<file path="config.mk">
export PLATFORM = asap7
export DESIGN_NAME = fb_sync_arbiter
export DESIGN_NICKNAME = d
export VERILOG_FILES = /design/src/rtl/fb_sync_arbiter.sv
export SDC_FILE = /design/constraint.sdc
export NUM_CORES = 1
export LEC_CHECK = 0
export ABC_AREA = 1
export BUFFER_PORTS_ARGS = -buffer_cell BUFx2_ASAP7_75t_R
export CAP_MARGIN = 20
export CORE_MARGIN = 1
export CORE_UTILIZATION = 50
export CORNER = WC
export DETAILED_ROUTE_END_ITERATION = 8
export GPL_TIMING_DRIVEN = 0
export PLACE_DENSITY = 0.67
export SLEW_MARGIN = 20
export SYNTH_ARGS = -nofsm -noshare
export SYNTH_HDL_FRONTEND = slang
export SYNTH_SLANG_ARGS = --single-unit
export TNS_END_PERCENT = 10
</file>
<file path="constraint.sdc">
# times in ps, capacitances in fF
create_clock -name clkA -period 1475 [get_ports clkA]
set_clock_uncertainty 10 [all_clocks]
set_input_delay 73.75 -clock clkA [delete_from_list [all_inputs] [get_ports clkA]]
set_output_delay 73.75 -clock clkA [all_outputs]
set_load 1 [all_outputs]
</file>
<file path="src/rtl/fb_sync_arbiter.sv">
// fb_sync_arbiter: round-robin sharing of one handshake pulse synchronizer among NUM_REQ event sources
module fb_sync_arbiter #(
    parameter int NUM_REQ     = 4,
    parameter int ID_W        = 2,
    parameter int TIMEOUT_CYC = 255
) (
    input  logic               clkA,
    input  logic               resetA,
    input  logic [NUM_REQ-1:0] req_pulse,
    input  logic               sync_busy,
    output logic               sync_inA,
    output logic [ID_W-1:0]    sel_id,
    output logic [NUM_REQ-1:0] pend,
    output logic [NUM_REQ-1:0] done_pulse,
    output logic [NUM_REQ-1:0] drop_pulse,
    output logic               timeout_err
);
    typedef enum logic [2:0] {IDLE, LAUNCH, WAIT_HI, WAIT_LO, DONE} state_t;
    localparam logic [NUM_REQ-1:0] ONE = NUM_REQ'(1);
    localparam logic [15:0]        TMO = 16'(TIMEOUT_CYC);
    state_t             state;
    logic [ID_W-1:0]    last;
    logic [ID_W-1:0]    gnt_id;
    logic [ID_W-1:0]    idx;
    logic               gnt_vld;
    logic               grant;
    logic [15:0]        cnt;
    logic [NUM_REQ-1:0] clr;

    // rotating priority search; the candidate closest after the last grant wins
    always_comb begin
        gnt_vld = 1'b0;
        gnt_id  = '0;
        idx     = '0;
        for (int k = NUM_REQ; k >= 1; k--) begin
            idx = ID_W'((int'(last) + k) % NUM_REQ);
            if (pend[idx]) begin
                gnt_vld = 1'b1;
                gnt_id  = idx;
            end
        end
    end

    assign grant = (state == IDLE) && !sync_busy && gnt_vld;
    assign clr   = grant ? ONE << gnt_id : '0;

    // pending flags: a new event beats the grant clear, a repeat on a still-pending flag is dropped
    always_ff @(posedge clkA) begin
        if (resetA) begin
            pend       <= '0;
            drop_pulse <= '0;
        end else begin
            pend       <= (pend & ~clr) | req_pulse;
            drop_pulse <= req_pulse & pend & ~clr;
        end
    end

    // handshake sequencer with registered outputs and a watchdog over the wait states
    always_ff @(posedge clkA) begin
        if (resetA) begin
            state       <= IDLE;
            sync_inA    <= 1'b0;
            sel_id      <= '0;
            done_pulse  <= '0;
            timeout_err <= 1'b0;
            cnt         <= '0;
            last        <= ID_W'(NUM_REQ - 1);
        end else begin
            sync_inA   <= 1'b0;
            done_pulse <= '0;
            case (state)
                IDLE: if (grant) begin
                    state    <= LAUNCH;
                    sync_inA <= 1'b1;
                    sel_id   <= gnt_id;
                    last     <= gnt_id;
                    cnt      <= '0;
                end
                LAUNCH: state <= WAIT_HI;
                WAIT_HI, WAIT_LO: begin
                    cnt <= cnt + 16'd1;
                    if (cnt + 16'd1 == TMO) begin
                        state       <= IDLE;
                        timeout_err <= 1'b1;
                    end else if (state == WAIT_HI && sync_busy) begin
                        state <= WAIT_LO;
                    end else if (state == WAIT_LO && !sync_busy) begin
                        state      <= DONE;
                        done_pulse <= ONE << sel_id;
                    end
                end
                DONE:    state <= IDLE;
                default: state <= IDLE;
            endcase
        end
    end
endmodule
</file>
==> metrics.md, run 1 <==
| Metric | Value |
|---|---|
| Die area | `106 um2` |
| Register area share after synthesis | `31.5%` |
| Fin crit period | `538 ps` |
| GRT Total Usage | `6.53%` |
| Ys Warns | `1` |
| DR vias/cell | `5.78` |
| Worst Reg2Reg Path Length in Cells | `12` |
| Placed inst area | `37.6 um2` |
| CTS Root Cell | `BUFx2` |
| Final setup viols | `0` |
| CTS tree | `done` |
| # resized after CTS | `0` |
| Worst EP required | `1522 ps` |
| Total power | `0.0917 mW` |
| Area Growth Syn to Fin | `11.4%` |
| IO Pins | `23` |
| CTS Hold Bufs | `0` |
| Syn avg cell area | `0.116 um2` |
| Starting DRC count in detailed routing | `19` |
| Cell count after synthesis | `294` |
| Routed len/inst | `1.39 um` |
| Total gr overflow | `0` |
| R2R Path End | `state[0]$_SDFFE_PP0P_` |
| Crit. End Element | `flop` |
| Period utilisation layout | `36.5%` |
| Hold endpoint | `drop_pulse[1]$_SDFF_PP0_` |
| GPL Wtd Cong | `0.553` |
| Drt first pass iters | `2` |
| #FFs+latches synth | `37` |
| Leakage | `445 nW` |
| H-tree lvl count | `2` |
| Dominant synthesized flop cell | `DFFHQNx1` |
| Hold WC Path Type | `primary input to flop` |
| Post-synth top area cell | `DFFHQNx1` |
| Clock Latency Late Sink | `79 ps` |
| Peak VDD IR | `0.000799 V` |
| Clock buffer depth | `2` |
| Top cells by count, synth | `INVx1 (47), NOR2x1 (43), NAND2x1 (38)` |
| Startpoint Class | `flop` |
| RSZ-0062 raised after global routing | `no` |
| Final setup margin | `937 ps` |
| Crit-path cells | `NOR2x2 > NAND2x2 > NOR2x2 > XOR2x2 > INVx1 > OAI21x1 > NOR2x1 > NAND2x1 > OAI21x1 > NAND2x1 > NOR2x1 > NOR2x2` |
| Via count | `2214` |
| Hold Slack | `10.0 ps` |
| First-pass GRT wire length | `921 um` |
| Slowest stage delay, CP | `121 ps` |
| Post-Layout Cell Count | `383` |
| Final instance area | `38.1 um2` |
| Fin. max-slew vios | `0` |
| Most frequent cell after synthesis | `INVx1` |
| Synth area leaders | `DFFHQNx1 (32%), NOR2x1 (11%), NAND2x1 (9.7%)` |
| Highest Clock Rate | `1.86 GHz` |
| DRT antenna net count | `0` |
| Die Y | `10.3 um` |
| Total negative slack | `0 ps` |
| Status | `completed` |
| Row cnt | `30` |
| Worst reg-to-reg setup slack | `937 ps` |
| Worst Path Arrival | `585 ps` |
| # diodes | `0` |
| Mapped Area | `34.2 um2` |
| Asr flop ratio synth | `0%` |
| Power Dens Cells | `2410 mW/mm2` |
| Most used cell, CP | `NOR2x2` |
| R2R Path Start | `cnt[0]$_SDFFE_PP0P_` |
| Share of the synthesized area in the top cell type | `31.5%` |
| Hold depth | `3` |
| Die X-Extent | `10.3 um` |
| CTS Buf Count | `5` |
| Largest net degree at the start of global routing | `11` |
| Final Hold Viols | `0` |
| Number of global-route vias before repair | `2148` |
| Tightest Pin Transition | `124 ps` |
| Share of layout cells above drive strength 1 | `26.0%` |
| Final Core Density | `57.4%` |
| Min-delay src | `req_pulse[1]` |
| Rel. slew slack | `61.1%` |
| FILL cells | `386` |
| Total core area | `66.5 um2` |
| Post-synthesis net count | `301` |
| Setup bufs post-CTS | `0` |
| Final net count | `330` |
| Synth cell types | `30` |
| Crit Path Class | `flop to flop` |
| Crit-path slowest cell | `DFFHQNx1` |
| Post-DP HPWL | `428 um` |
| Sink Count | `37` |
| Worst Path Max Fanout | `8` |
| Final WL | `531 um` |
| Max cap viols | `0` |
| Place WS | `947 ps` |
| Clk slew on worst S/H paths | `51 ps` |
| Placed cells | `376` |
| Port Buf Inserts | `22` |
| # DRC | `0` |
| Initial Utilization | `51.5%` |
## critical path: cells and delay by family, from the launching register on
family,cells,cell delay [ps]
AO/OA/AOI/OAI,2,42
flip-flops,1,121
buffers and inverters,1,20
AND/OR/NAND/NOR,8,251
XOR/XNOR,1,69
## layout by cell type, fill, tap and decap left out, types with 4 or more instances in the layout
cell / instances
OA21x2: 7
AO32x1: 5
AND2x2: 13
AOI21x1: 13
OR3x1: 4
DFFHQNx1: 37
NAND2x1: 38
INVx2: 7
BUFx2: 34
AO21x1: 14
AND3x1: 8
OAI21x1: 17
INVx1: 47
NOR2x2: 4
NOR2x1: 43
NAND2x2: 4
NOR3x1: 7
## worst max path at each step
stage	startpoint	to	slack, ps	cells past startpoint
finish	cnt[0]$_SDFFE_PP0P_	state[0]$_SDFFE_PP0P_	937	12
global route	cnt[0]$_SDFFE_PP0P_	state[0]$_SDFFE_PP0P_	909	12
CTS	cnt[0]$_SDFFE_PP0P_	state[0]$_SDFFE_PP0P_	937	12
detailed placement	cnt[0]$_SDFFE_PP0P_	state[0]$_SDFFE_PP0P_	947	12
global placement	cnt[0]$_SDFFE_PP0P_	state[0]$_SDFFE_PP0P_	951	12
floorplan	cnt[0]$_SDFFE_PP0P_	state[0]$_SDFFE_PP0P_	981	12
## state kept, by name, summed over array words and instances (netlist names)
| register | count |
|---|---|
| done_pulse | 4 |
| last | 2 |
| timeout_err | 1 |
| pend | 4 |
| state | 3 |
| sel_id | 2 |
| sync_inA | 1 |
| cnt | 16 |
| drop_pulse | 4 |
## cells by family after synthesis
logic type / after synthesis / synth area share, %
flip-flops: 37 / 31.5
AND/OR/NAND/NOR: 130 / 38.2
buffers and inverters: 66 / 10.3
XOR/XNOR: 5 / 2.39
AO/OA/AOI/OAI: 56 / 17.6
## power breakdown
group	switching (mW)	internal, mW
Clock	0.00750	0.00419
Sequential	0.00350	0.0286
Combinational	0.0286	0.0189
## layer usage
metal | global-route usage (%) | part of all wire (%) | wire (um)
M2 | 15.6 | 46 | 245
M3 | 12.0 | 45 | 239
M4 | 2.10 | 5.6 | 30
M5 | 2.14 | 2.8 | 15
M6 | 0 | 0 | 0
M7 | 0 | 0 | 0
## area by class of cell
| class | instances | area [um2] | share of cell area [%] |
|---|---|---|---|
| buffer | 11 | 0.991 | 2.60 |
| inverter | 55 | 2.54 | 6.65 |
| timing repair buffer | 22 | 1.60 | 4.20 |
| clock buffer | 7 | 0.554 | 1.45 |
| sequential | 37 | 10.8 | 28.3 |
| tap | 60 | 1.75 | 4.59 |
| multi-input combinational | 191 | 19.9 | 52.2 |
Note: power is estimated with default switching activity, not from simulation.
==> run 2, diff against run 1 <==
clock period = 545 ps   (was 1475 ps; I/O delays follow)
==> metrics.md, run 2 (synthesis results as in run 1) <==
| Metric | Value |
|---|---|
| Share of layout cells above drive strength 1 | `28.7%` |
| Cell family with most CP delay | `simple AND/OR/NAND/NOR gates` |
| Routed len/inst | `1.37 um` |
| Final net count | `342` |
| CTS Root Cell | `BUFx2` |
| Slowest stage delay, CP | `110 ps` |
| Startpoint Class | `flop` |
| Max cap viols | `0` |
| First-pass GRT wire length | `944 um` |
| Number of global-route vias before repair | `2234` |
| Crit-path slowest cell | `DFFHQNx1` |
| Hold Slack | `16.6 ps` |
| Sink Count | `37` |
| Total negative slack | `0 ps` |
| Clock buffer depth | `2` |
| Area Growth Syn to Fin | `14.0%` |
| Worst EP required | `592 ps` |
| # resized after CTS | `0` |
| DRT M2 WL | `248 um` |
| Final Hold Viols | `0` |
| Biggest register | `cnt` |
| Starting DRC count in detailed routing | `18` |
| Tightest Pin Transition | `121 ps` |
| Placed cells | `376` |
| RSZ-0062 raised after global routing | `no` |
| Row cnt | `30` |
| Most common cell after layout, fill and taps aside | `INVx1` |
| Worst Path Max Fanout | `8` |
| R2R Path End | `state[0]$_SDFFE_PP0P_` |
| CTS tree | `done` |
| H-tree lvl count | `2` |
| R2R Path Start | `cnt[0]$_SDFFE_PP0P_` |
| Port Buf Inserts | `22` |
| Peak VDD IR | `0.00194 V` |
| Crit-path cells | `NOR2x2 > NAND2x2 > NOR2x2 > XOR2x2 > INVx1 > OAI21x1 > NOR2x1 > NAND2x1 > OAI21x1 > NAND2x1 > NOR2x1 > NOR2x2` |
| Max FFs per register | `16` |
| Status | `completed` |
| Routed M3 length | `248 um` |
| DR vias/cell | `5.77` |
| Total core area | `66.5 um2` |
| IO Pins | `23` |
| Via count | `2281` |
| FILL cells | `385` |
| Die area | `106 um2` |
| Post-DP HPWL | `428 um` |
| Hold depth | `5` |
| Largest net degree at the start of global routing | `11` |
| Drt first pass iters | `2` |
| Leakage | `457 nW` |
| Total gr overflow | `0` |
| Power Dens Cells | `6380 mW/mm2` |
| DRT antenna net count | `0` |
| Min-delay src | `req_pulse[1]` |
| Final WL | `542 um` |
| GPL Wtd Cong | `0.553` |
| Fin crit period | `519 ps` |
| Most used cell, CP | `NOR2x2` |
| Worst Reg2Reg Path Length in Cells | `12` |
| Crit Path Class | `flop to flop` |
| Clock Latency Late Sink | `79 ps` |
| # DRC | `0` |
| Worst Path Arrival | `566 ps` |
| Rel. slew slack | `62.2%` |
| GRT Total Usage | `6.68%` |
| Hold endpoint | `drop_pulse[1]$_SDFF_PP0_` |
| Crit. End Element | `flop` |
| Highest Clock Rate | `1.93 GHz` |
| CTS Buf Count | `5` |
| Final setup viols | `0` |
| Period utilisation layout | `95.2%` |
| Buf/Inv on CP | `1` |
| Hold WC Path Type | `primary input to flop` |
| Clk slew on worst S/H paths | `51 ps` |
| Die Y | `10.3 um` |
| Fin. max-slew vios | `0` |
| Worst reg-to-reg setup slack | `26 ps` |
| Commonest non-fill, non-tap cells in the layout | `INVx1 (47), BUFx2 (46), NOR2x1 (43)` |
| Die X-Extent | `10.3 um` |
| # diodes | `0` |
| Post-Layout Cell Count | `395` |
| DR WL M4 | `29 um` |
| Initial Utilization | `51.5%` |
-- run 2: cell types whose count changed in the layout (fill, tap and decap cells not counted), sizes merged --
cell,before,now
BUF,40,52
-- run 2: worst max-delay path by stage --
stage,startpoint,end,slack (ps),depth (start not counted)
CTS,cnt[0]$_SDFFE_PP0P_,state[0]$_SDFFE_PP0P_,7,12
floorplan,cnt[0]$_SDFFE_PP0P_,state[0]$_SDFFE_PP0P_,51,12
detailed placement,cnt[0]$_SDFFE_PP0P_,state[0]$_SDFFE_PP0P_,17,12
global route,cnt[1]$_SDFFE_PP0P_,state[0]$_SDFFE_PP0P_,2,12
finish,cnt[0]$_SDFFE_PP0P_,state[0]$_SDFFE_PP0P_,26,12
global placement,cnt[0]$_SDFFE_PP0P_,state[0]$_SDFFE_PP0P_,21,12
-- run 2: timing repair --
action,in CTS,in global routing
setup buffers,0,1
hold buffers,11,0
endpoints found under the setup margin,0,4
hold endpoints to repair,8,0
-- run 2: where the power goes --
group / total [mW] / internal, mW / switching, mW / leakage, nW
Combinational: 0.131 / 0.0527 / 0.0778 / 351
Clock: 0.0316 / 0.0113 / 0.0203 / 7.54
Sequential: 0.0866 / 0.0774 / 0.00914 / 98.3
-- run 2: per-layer routing --
metal | vias to the layer above | GRT usage [%] | part of all wire, %
M1 | 987 | - | -
M2 | 1211 | 15.6 | 46
M3 | 66 | 12.6 | 46
M4 | 17 | 2.13 | 5.4
M5 | 0 | 2.14 | 2.8
M6 | 0 | 0 | 0
M7 | - | 0 | 0
-- run 2: cell type report --
cell class / count / area [um2] / area share, %
buffer: 11 / 0.991 / 2.54
clock buffer: 7 / 0.554 / 1.42
inverter: 55 / 2.54 / 6.50
multi-input combinational: 191 / 19.9 / 51.0
sequential: 37 / 10.8 / 27.7
tap: 60 / 1.75 / 4.48
timing repair buffer: 34 / 2.48 / 6.35
-- run 2: tightest hold or removal path, delay by kind of cell --
kind          cells  cell delay, ps
buf+inv           4              91
simple gates      1              15
-- run 2: stage by stage --
step                cell area, um2  worst slack (ps)  util (%)  power, mW
global route                  39.0              1.88      58.7      0.260
detailed placement            37.6              17.3      56.5      0.219
CTS                           38.9              6.95      58.6      0.250
floorplan                     34.2              51.0         -      0.202
finish                        39.0              26.3      58.7      0.249
global placement              37.6              21.0      56.5      0.218
==> run 3, diff against run 2 <==
CORE_MARGIN = unset   (was 1)
clock period = 535 ps   (was 545 ps; I/O delays follow)
==> metrics.md, run 3 (synthesis results as in run 1) <==
| Metric | Value |
|---|---|
| Status | `completed` |
| Fin crit period | `510 ps` |
| CTS Root Cell | `BUFx2` |
| H-tree lvl count | `2` |
| Total power | `0.254 mW` |
| Worst Reg2Reg Path Length in Cells | `12` |
| Peak VDD IR | `0.00198 V` |
| Total core area | `66.5 um2` |
| Share of layout cells above drive strength 1 | `29.1%` |
| IO Pins | `23` |
| Final instance area | `39.2 um2` |
| Startpoint Class | `flop` |
| Row cnt | `30` |
| Initial Utilization | `51.5%` |
| R2R Path End | `state[0]$_SDFFE_PP0P_` |
| # DRC | `0` |
| Number of global-route vias before repair | `2237` |
| Highest Clock Rate | `1.96 GHz` |
| Worst Path Arrival | `556 ps` |
| Hold endpoint | `drop_pulse[1]$_SDFF_PP0_` |
| Slowest stage delay, CP | `104 ps` |
| Max cap viols | `0` |
| Clock Latency Late Sink | `79 ps` |
| Area Growth Syn to Fin | `14.4%` |
| Port Buf Inserts | `22` |
| Crit Path Class | `flop to flop` |
| R2R Path Start | `cnt[5]$_SDFFE_PP0P_` |
| Period utilisation layout | `95.3%` |
| Crit-path cells | `NOR2x1 > NAND2x1 > NOR2x2 > XOR2x2 > INVx1 > OAI21x1 > NOR2x1 > NAND2x1 > OAI21x1 > NAND2x1 > NOR2x1 > NOR2x2` |
| Crit. End Element | `flop` |
| Tightest Pin Transition | `120 ps` |
| RSZ-0062 raised after global routing | `no` |
| Clock buffer depth | `2` |
| Final WL | `541 um` |
| Total gr overflow | `0` |
| GPL Wtd Cong | `0.553` |
| Buf/Inv on CP | `1` |
| Final Hold Viols | `0` |
| Hold depth | `5` |
| Final Core Density | `58.9%` |
| Commonest non-fill, non-tap cells in the layout | `BUFx2 (48), INVx1 (47), NOR2x1 (43)` |
| # diodes | `0` |
| Biggest register | `cnt` |
| Clk slew on worst S/H paths | `54 ps` |
| DRT antenna net count | `0` |
| GRT Total Usage | `6.70%` |
| CTS tree | `done` |
| Leakage | `460 nW` |
| Worst reg-to-reg setup slack | `25 ps` |
| Worst Path Max Fanout | `8` |
| Largest net degree at the start of global routing | `11` |
| Via count | `2272` |
| Cell family with most CP delay | `simple AND/OR/NAND/NOR gates` |
| Sink Count | `37` |
| Die X-Extent | `10.3 um` |
| Rel. slew slack | `62.4%` |
| Crit-path slowest cell | `DFFHQNx1` |
| DR vias/cell | `5.72` |
| Worst EP required | `581 ps` |
| Power Dens Cells | `6480 mW/mm2` |
| Max FFs per register | `16` |
| Final net count | `344` |
| Starting DRC count in detailed routing | `19` |
| CTS Buf Count | `5` |
| Drt first pass iters | `3` |
| Placed inst area | `37.6 um2` |
| First-pass GRT wire length | `947 um` |
| Final setup viols | `0` |
| Fin. max-slew vios | `0` |
| Post-DP HPWL | `428 um` |
| Die area | `106 um2` |
| Min-delay src | `req_pulse[1]` |
| Hold WC Path Type | `primary input to flop` |
| Die Y | `10.3 um` |
| Routed len/inst | `1.36 um` |
| Total negative slack | `0 ps` |
| Most common cell after layout, fill and taps aside | `BUFx2` |
## run 3: power by group
group	switching [mW]	internal, mW	leakage (nW)
Combinational	0.0796	0.0538	354
Sequential	0.00900	0.0788	98.3
Clock	0.0205	0.0115	7.54
## run 3: worst max path at each step
stage,from,end,slack (ps),cells past startpoint
after global placement,cnt[0]$_SDFFE_PP0P_,state[0]$_SDFFE_PP0P_,11,12
after detailed placement,cnt[0]$_SDFFE_PP0P_,state[0]$_SDFFE_PP0P_,7,12
final,cnt[5]$_SDFFE_PP0P_,state[0]$_SDFFE_PP0P_,25,12
after floorplan,cnt[0]$_SDFFE_PP0P_,state[0]$_SDFFE_PP0P_,41,12
after CTS,cnt[4]$_SDFFE_PP0P_,state[0]$_SDFFE_PP0P_,17,12
after global routing,cnt[3]$_SDFFE_PP0P_,state[0]$_SDFFE_PP0P_,4,12
## run 3: tightest hold or removal path: cells and delay by family
family | cells | cell delay (ps)
simple gates | 1 | 15
buf+inv | 4 | 91
## run 3: final cells by class
| class | instances | area [um2] |
|---|---|---|
| tap | 60 | 1.75 |
| fill | 386 | 27.3 |
| buffer | 11 | 0.991 |
| inverter | 55 | 2.54 |
| multi-input combinational | 191 | 19.9 |
| timing repair buffer | 36 | 2.62 |
| sequential | 37 | 10.8 |
| clock buffer | 7 | 0.554 |
## run 3: metal layers
layer | global-route usage [%] | vias up | wire length (um) | share of wire (%)
M1 | - | 991 | - | -
M2 | 15.7 | 1193 | 245 | 45
M3 | 12.6 | 71 | 246 | 45
M4 | 2.10 | 17 | 32 | 5.9
M5 | 2.22 | 0 | 16 | 3.0
M6 | 0 | 0 | 0 | 0
M7 | 0 | - | 0 | 0
## run 3: timing repair
action                                  4_1_cts  5_1_grt
endpoints found under the hold margin         8        0
endpoints found under the setup margin        1        1
setup buffers                                 1        2
pin swaps                                     0        0
resized for setup                             0        0
hold buffers                                 11        0
## run 3: per-stage QoR
stage          hold slack (ps)  instances  worst slack [ps]
2_1_floorplan             24.0        294              41.0
3_3_place_gp              55.7        376              11.0
3_5_place_dp              56.0        376              7.31
4_1_cts                   13.2        395              17.2
5_1_grt                   10.0        397              3.59
6_report                  16.6        397              25.3
